[src/rtl/wb_arb_stage_if.sv]
// Result-producer side of the writeback stage.
//
// Each of the NUM_SRC producers offers one result through this bundle.
// Handshake: a producer holds src_valid_i together with its wr_en/rd/data
// fields stable until it sees src_ready_o high. The result is consumed on
// the rising clock edge where src_valid_i[k] and src_ready_o[k] are both
// high. src_ready_o[k] is never high while src_valid_i[k] is low.
//
// Signals (per source k):
//   src_valid_i[k]                              result offered
//   src_ready_o[k]                              grant from the stage
//   src_wr_en_i[k]                              result writes rd
//   src_rd_i[k*REG_ADDR_W +: REG_ADDR_W]        destination register
//   src_data_i[k*XLEN +: XLEN]                  result value
// Modports: slave (the writeback stage), master (the producers).
interface wb_arb_stage_if #(
  parameter int XLEN       = 32,
  parameter int NUM_SRC    = 3,
  parameter int REG_ADDR_W = 5
);
  logic [NUM_SRC-1:0]            src_valid_i;
  logic [NUM_SRC-1:0]            src_ready_o;
  logic [NUM_SRC-1:0]            src_wr_en_i;
  logic [NUM_SRC*REG_ADDR_W-1:0] src_rd_i;
  logic [NUM_SRC*XLEN-1:0]       src_data_i;

  modport slave (
    input  src_valid_i,
    input  src_wr_en_i,
    input  src_rd_i,
    input  src_data_i,
    output src_ready_o
  );

  modport master (
    output src_valid_i,
    output src_wr_en_i,
    output src_rd_i,
    output src_data_i,
    input  src_ready_o
  );
endinterface

[src/rtl/wb_arb_stage.sv]
// Registered writeback stage with round-robin arbitration.
//
// Picks at most one producer result per cycle, searching from rr_ptr
// upward modulo NUM_SRC, registers it, and drives the register-file write
// port, the forwarding bus and a retire counter from that register.
//
// Ports:
//   clk_i, rst_i      clock (rising edge), asynchronous active-high reset
//   src               producer bundle (slave side of wb_arb_stage_if)
//   stall_i           blocks new grants; an already-held result still writes
//   flush_i           blocks grants and empties the holding register
//   rf_wr_en_o/reg/data   register-file write port (x0 writes suppressed)
//   fwd_valid_o/wr_en/reg/data   forwarding bus view of the held result
//   retire_cnt_o      count of all retired results, wraps modulo 2^CNT_W
module wb_arb_stage #(
  parameter int XLEN       = 32,
  parameter int NUM_SRC    = 3,
  parameter int REG_ADDR_W = 5,
  parameter int CNT_W      = 32
) (
  input  logic                  clk_i,
  input  logic                  rst_i,
  wb_arb_stage_if.slave         src,
  input  logic                  stall_i,
  input  logic                  flush_i,
  output logic                  rf_wr_en_o,
  output logic [REG_ADDR_W-1:0] rf_wr_reg_o,
  output logic [XLEN-1:0]       rf_wr_data_o,
  output logic                  fwd_valid_o,
  output logic                  fwd_wr_en_o,
  output logic [REG_ADDR_W-1:0] fwd_reg_o,
  output logic [XLEN-1:0]       fwd_data_o,
  output logic [CNT_W-1:0]      retire_cnt_o
);

  localparam int PTR_W = (NUM_SRC > 1) ? $clog2(NUM_SRC) : 1;

  logic [PTR_W-1:0]      rr_ptr;
  logic [PTR_W-1:0]      grant_idx;
  logic [PTR_W-1:0]      next_ptr;
  logic                  grant_vld;

  logic                  out_valid;
  logic                  out_wr_en;
  logic [REG_ADDR_W-1:0] out_rd;
  logic [XLEN-1:0]       out_data;
  logic [CNT_W-1:0]      retire_cnt;

  // Round-robin search starting at rr_ptr. The reset term keeps
  // src_ready_o low while rst_i is held, since the registers alone would
  // not block a grant during reset.
  always_comb begin : arb
    int k;
    k         = 0;
    grant_vld = 1'b0;
    grant_idx = '0;
    if (!rst_i && !stall_i && !flush_i) begin
      for (int i = 0; i < NUM_SRC; i++) begin
        k = int'(rr_ptr) + i;
        if (k >= NUM_SRC) k = k - NUM_SRC;
        if (!grant_vld && src.src_valid_i[k]) begin
          grant_vld = 1'b1;
          grant_idx = PTR_W'(k);
        end
      end
    end
  end

  assign next_ptr        = (grant_idx == PTR_W'(NUM_SRC - 1)) ? '0 : grant_idx + 1'b1;
  assign src.src_ready_o = grant_vld ? (NUM_SRC'(1) << grant_idx) : '0;

  always_ff @(posedge clk_i or posedge rst_i) begin
    if (rst_i) begin
      out_valid  <= 1'b0;
      out_wr_en  <= 1'b0;
      out_rd     <= '0;
      out_data   <= '0;
      rr_ptr     <= '0;
      retire_cnt <= '0;
    end else if (grant_vld) begin
      out_valid  <= 1'b1;
      out_wr_en  <= src.src_wr_en_i[grant_idx];
      out_rd     <= src.src_rd_i[grant_idx*REG_ADDR_W +: REG_ADDR_W];
      out_data   <= src.src_data_i[grant_idx*XLEN +: XLEN];
      rr_ptr     <= next_ptr;
      retire_cnt <= retire_cnt + 1'b1;
    end else begin
      // Index/data/wr_en hold so the forwarding bus stays quiet between results.
      out_valid  <= 1'b0;
    end
  end

  assign rf_wr_en_o   = out_valid & out_wr_en & (out_rd != '0);
  assign rf_wr_reg_o  = out_rd;
  assign rf_wr_data_o = out_data;
  assign fwd_valid_o  = out_valid;
  assign fwd_wr_en_o  = out_wr_en & (out_rd != '0);
  assign fwd_reg_o    = out_rd;
  assign fwd_data_o   = out_data;
  assign retire_cnt_o = retire_cnt;

endmodule

[src/flat_wrapper.sv]
// flat-port wrapper written by rule: the top's interface ports become plain ports
module wb_arb_stage_flat 
#(
  parameter int XLEN       = 32,
  parameter int NUM_SRC    = 3,
  parameter int REG_ADDR_W = 5,
  parameter int CNT_W      = 32
)
  (clk_i, rst_i, stall_i, flush_i, rf_wr_en_o, rf_wr_reg_o, rf_wr_data_o, fwd_valid_o, fwd_wr_en_o, fwd_reg_o, fwd_data_o, retire_cnt_o, src_src_valid_i, src_src_wr_en_i, src_src_rd_i, src_src_data_i, src_src_ready_o);
  wb_arb_stage_if #(.XLEN(XLEN), .NUM_SRC(NUM_SRC), .REG_ADDR_W(REG_ADDR_W)) src_i ();
  input  logic clk_i;
  input  logic rst_i;
  input  logic stall_i;
  input  logic flush_i;
  output logic rf_wr_en_o;
  output logic [REG_ADDR_W-1:0] rf_wr_reg_o;
  output logic [XLEN-1:0] rf_wr_data_o;
  output logic fwd_valid_o;
  output logic fwd_wr_en_o;
  output logic [REG_ADDR_W-1:0] fwd_reg_o;
  output logic [XLEN-1:0] fwd_data_o;
  output logic [CNT_W-1:0] retire_cnt_o;
  input wire logic [$bits(src_i.src_valid_i)-1:0] src_src_valid_i;
  input wire logic [$bits(src_i.src_wr_en_i)-1:0] src_src_wr_en_i;
  input wire logic [$bits(src_i.src_rd_i)-1:0] src_src_rd_i;
  input wire logic [$bits(src_i.src_data_i)-1:0] src_src_data_i;
  output wire logic [$bits(src_i.src_ready_o)-1:0] src_src_ready_o;
  assign src_i.src_valid_i = src_src_valid_i;
  assign src_i.src_wr_en_i = src_src_wr_en_i;
  assign src_i.src_rd_i = src_src_rd_i;
  assign src_i.src_data_i = src_src_data_i;
  assign src_src_ready_o = src_i.src_ready_o;
  wb_arb_stage #(.XLEN(XLEN), .NUM_SRC(NUM_SRC), .REG_ADDR_W(REG_ADDR_W), .CNT_W(CNT_W)) u_core (.clk_i(clk_i), .rst_i(rst_i), .src(src_i), .stall_i(stall_i), .flush_i(flush_i), .rf_wr_en_o(rf_wr_en_o), .rf_wr_reg_o(rf_wr_reg_o), .rf_wr_data_o(rf_wr_data_o), .fwd_valid_o(fwd_valid_o), .fwd_wr_en_o(fwd_wr_en_o), .fwd_reg_o(fwd_reg_o), .fwd_data_o(fwd_data_o), .retire_cnt_o(retire_cnt_o));
endmodule
[config.mk]
export PLATFORM = ihp-sg13g2
export DESIGN_NAME = wb_arb_stage_flat
export DESIGN_NICKNAME = d
export VERILOG_FILES = /design/src/rtl/wb_arb_stage_if.sv /design/src/rtl/wb_arb_stage.sv /design/src/flat_wrapper.sv
export SDC_FILE = /design/constraint.sdc
export NUM_CORES = 1
export LEC_CHECK = 0
export ABC_AREA = 1
export ABC_CLOCK_PERIOD_IN_PS = 2000
export BUFFER_PORTS_ARGS = -buffer_cell sg13g2_buf_2
export CORE_MARGIN = 20
export CORE_UTILIZATION = 46
export DETAILED_ROUTE_END_ITERATION = 12
export GPL_TIMING_DRIVEN = 0
export PLACE_DENSITY = 0.82
export SETUP_SLACK_MARGIN = 0.4
export SLEW_MARGIN = 20
export SYNTH_ARGS = -nofsm -noshare
export SYNTH_HDL_FRONTEND = slang
export SYNTH_SLANG_ARGS = --single-unit
export TNS_END_PERCENT = 100
[constraint.sdc]
create_clock -name clk_i -period 2 [get_ports clk_i]
set_clock_uncertainty 0.05 [all_clocks]
set_input_delay 0.2 -clock clk_i [delete_from_list [all_inputs] [get_ports clk_i]]
set_output_delay 0.2 -clock clk_i [all_outputs]
set_load 0.05 [all_outputs]
==> results.toml <==
[logic_synthesis]
synth_cell_type_count = 23
synth_area_um2 = 6730
synth_top_flop_cell = "dfrbpq_1"
synth_fp_nets = 547
syn_inst = 426
yosys_register_bits = 73
yosys.area.top_type_share_pct = 53.1
yosysTopAreaCell = "dfrbpq_1"
synth_area_per_cell_um2 = 15.8
ys_top_cells_by_count = "o21ai_1, dfrbpq_1, buf_1, nand2b_1, a22oi_1"
yosys.cell_count.top_type = "o21ai_1"
synth_compound_area_share_pct = 18.8
synth_area_leaders = "dfrbpq_1, o21ai_1, a22oi_1"
ys_seq_area_share_pct = 53.1
ys.warnings.count = 1
synth_xor_area_share_pct = 4.31
synth_comb_area_leader = "compound AO/OA/AOI/OAI gates"
synthSimpleGateAreaFrac_pct = 14.9
yosys-mux-area-fraction_pct = 0

[detailed_routing]
post_drt_wl_per_cell_um = 28.0
route.detailed.drc = 0
ant_nets = 0
dr_wl_metal4_mm = 1.13
drtIter0Drc = 320
routed_wl_mm = 21.9
num_vias = 4325
routed_via_density = 5.52
metal3_length_mm = 9.33
routedLengthmetal2_mm = 11.4
first_pass_iters = 4

[global_routing]
grt_max_degree = 17
grt_pass1_wl_mm = 31.2
grt-ovfl-total = 0
grt_usage_pct = 10.8
antenna_found_initial = 0
grt_pass1_vias = 4224

[power]
power_frac_seq_pct = 47.0
switching_share_pct = 32.3
p_leak_nw = 313
p_sw_mw = 1.67
design_power_total_mw = 5.17
p_comb_share_pct = 32.2
peakVddDrop_v = 0.00879
pwr_density_cell_nw_per_um2 = 489
p_clk_share_pct = 20.8
intPower_mw = 3.50

[run_status]
violations = "fanout limit, setup timing"
status = "finished with violations"

[critical_path]
endpoint_kind = "flop"
crit_type = "flop to flop"
crit_start = "u_core.rr_ptr[1]"
cp_max_fo = 2
r2r_cells = 25
start_kind = "flop"
cp_data_arrival_time_ns = 2.18
crit-reg2reg-launch = "u_core.rr_ptr[1]"
rr_endpoint = "u_core.rr_ptr[1]"
reg2reg_slack_ns = -0.04
critical_path.endpoint = "u_core.rr_ptr[1]"
cp_data_required_time_ns = 2.14

[sta]
tightest_slew_ns = 0.244
relSlewSlack_pct = 90.3
drv_slew = 0
rsz0062_at_grt = "yes"
finalHoldViolCount = 0
fin_ws_ns = -0.0407
layout_min_cycle_time_ns = 2.04
drv_fanout = 1
finalSetupViolCount = 1
finalCritPeriodShare_pct = 102
max_freq_mhz = 490

[layout]
antenna_cells = 0
final_area_um2 = 10600
fin_nets = 891
syn_to_final_growth_pct = 57.1
drive_gt1_share_pct = 42.0

[placed_design]
post-place-ws_ns = -0.253
gp_congestion = 0.653
portBuffers = 232
dp_hpwl_mm = 16.8
place_area_um2 = 9110

[clock_tree]
cts_buffers = 17
htreeDepth = 4
clk_pin_slew_worst_paths_ns = 0.03
cts_root_buffer = "buf_4"
cts.sinks = 73
cts_tree = "built"
clk_latency_ns = 0.33
clockBufferDepth = 2

[worst_hold_path]
worstHoldPathType = "input port to flop"

[floorplanning]
row_count = 31
fp.dieW_um = 161
start_util_pct = 47.7
core_area_um2 = 14100
die-area_um2 = 25900
tapCellCount = 0
die_y_um = 161
io_pins = 233

[flow_run]
maxCapViolCount = 0
worst min-delay path by stage:
stage / startpoint / end / depth (start not counted)
after floorplan: u_core.rr_ptr[1] / u_core.rr_ptr[1] / 2
after global placement: u_core.retire_cnt_o[17] / u_core.retire_cnt_o[17] / 1
after detailed placement: u_core.retire_cnt_o[17] / u_core.retire_cnt_o[17] / 1
after CTS: src_src_data_i[75] / u_core.fwd_data_o[11] / 3
after global routing: src_src_data_i[74] / u_core.fwd_data_o[10] / 3
final: src_src_data_i[71] / u_core.fwd_data_o[7] / 3
worst max-delay path, cell delays in order, from the launching register on:
cell and delay, ns:
dfrbpq_2 0.20, inv_4 0.03, buf_1 0.07, buf_1 0.06
buf_1 0.06, buf_1 0.07, buf_1 0.07, buf_1 0.06
buf_1 0.07, buf_2 0.08, buf_2 0.07, buf_2 0.08
buf_1 0.06, buf_1 0.06, buf_1 0.06, buf_1 0.06
buf_1 0.06, buf_1 0.06, buf_1 0.07, buf_2 0.07
buf_1 0.06, buf_1 0.06, buf_1 0.06, buf_1 0.06
buf_1 0.06, o21ai_1 0.10
per-layer routing:
layer	part of all wire [%]	vias up	GRT usage [%]
Metal4	5.1	2	0.403
Metal1	-	2174	-
Metal5	0.087	-	0
Metal3	43	185	16.5
Metal2	52	1964	27.8
what timing repair did:
| item | in CTS | in global routing |
|---|---|---|
| pin swaps | 8 | 16 |
| hold buffers | 0 | 9 |
| endpoints found under the setup margin | 48 | 52 |
| hold endpoints to repair | 0 | 9 |
| setup buffers | 43 | 7 |
| gates resized for setup | 48 | 47 |
cell usage in the layout (no fill, tap or decap), drive strengths merged, types with 6 or more instances in the layout:
cell,instances
buf,400
o21ai,82
dfrbpq,73
nand2b,39
a22oi,38
inv,36
nor2,23
nand2,20
nand3,14
xnor2,13
a21oi,12
dlygate4sd3,9
xor2,7
nor2b,6
layout make-up:
class / count / area, um^2
clock buffers: 25 / 450
plain buffers: 59 / 575
inverters: 29 / 176
clock inverters: 7 / 38.1
fillers: 637 / 3540
flip-flops and latches: 73 / 3610
multi-input cells: 265 / 2590
repair buffers: 325 / 3140
power groups by stage:
stage | registers (mW) | logic, mW | clock network, mW
4_1_cts | 2.42 | 1.60 | 1.09
5_1_grt | 2.45 | 1.74 | 1.15
3_3_place_gp | 2.42 | 1.47 | 0
3_5_place_dp | 2.43 | 1.51 | 0
2_1_floorplan | 2.77 | 0.629 | 0
6_report | 2.43 | 1.66 | 1.08
sequential cells by signal (all words and copies together), names as in the netlist:
signal / count
u_core.fwd_data_o: 32
u_core.fwd_valid_o: 1
u_core.fwd_reg_o: 5
u_core.retire_cnt_o: 32
u_core.out_wr_en: 1
u_core.rr_ptr: 2
kinds of logic after synthesis:
family | count (synthesis)
buf+inv | 88
compound gates | 132
flops | 73
simple gates | 113
xor+xnor | 20
metrics by stage:
stage	setup TNS (ns)	util, %	hold slack, ns	cells
after floorplan	0	-	0.242	426
after global placement	0	62.8	0.223	658
after detailed placement	-4.15	64.5	0.226	692
after CTS	0	72.0	0.00206	767
after global routing	-0.188	74.9	0.000544	783
final	-0.0407	74.9	0.0116	783
Note: power is estimated with default switching activity, not from simulation.
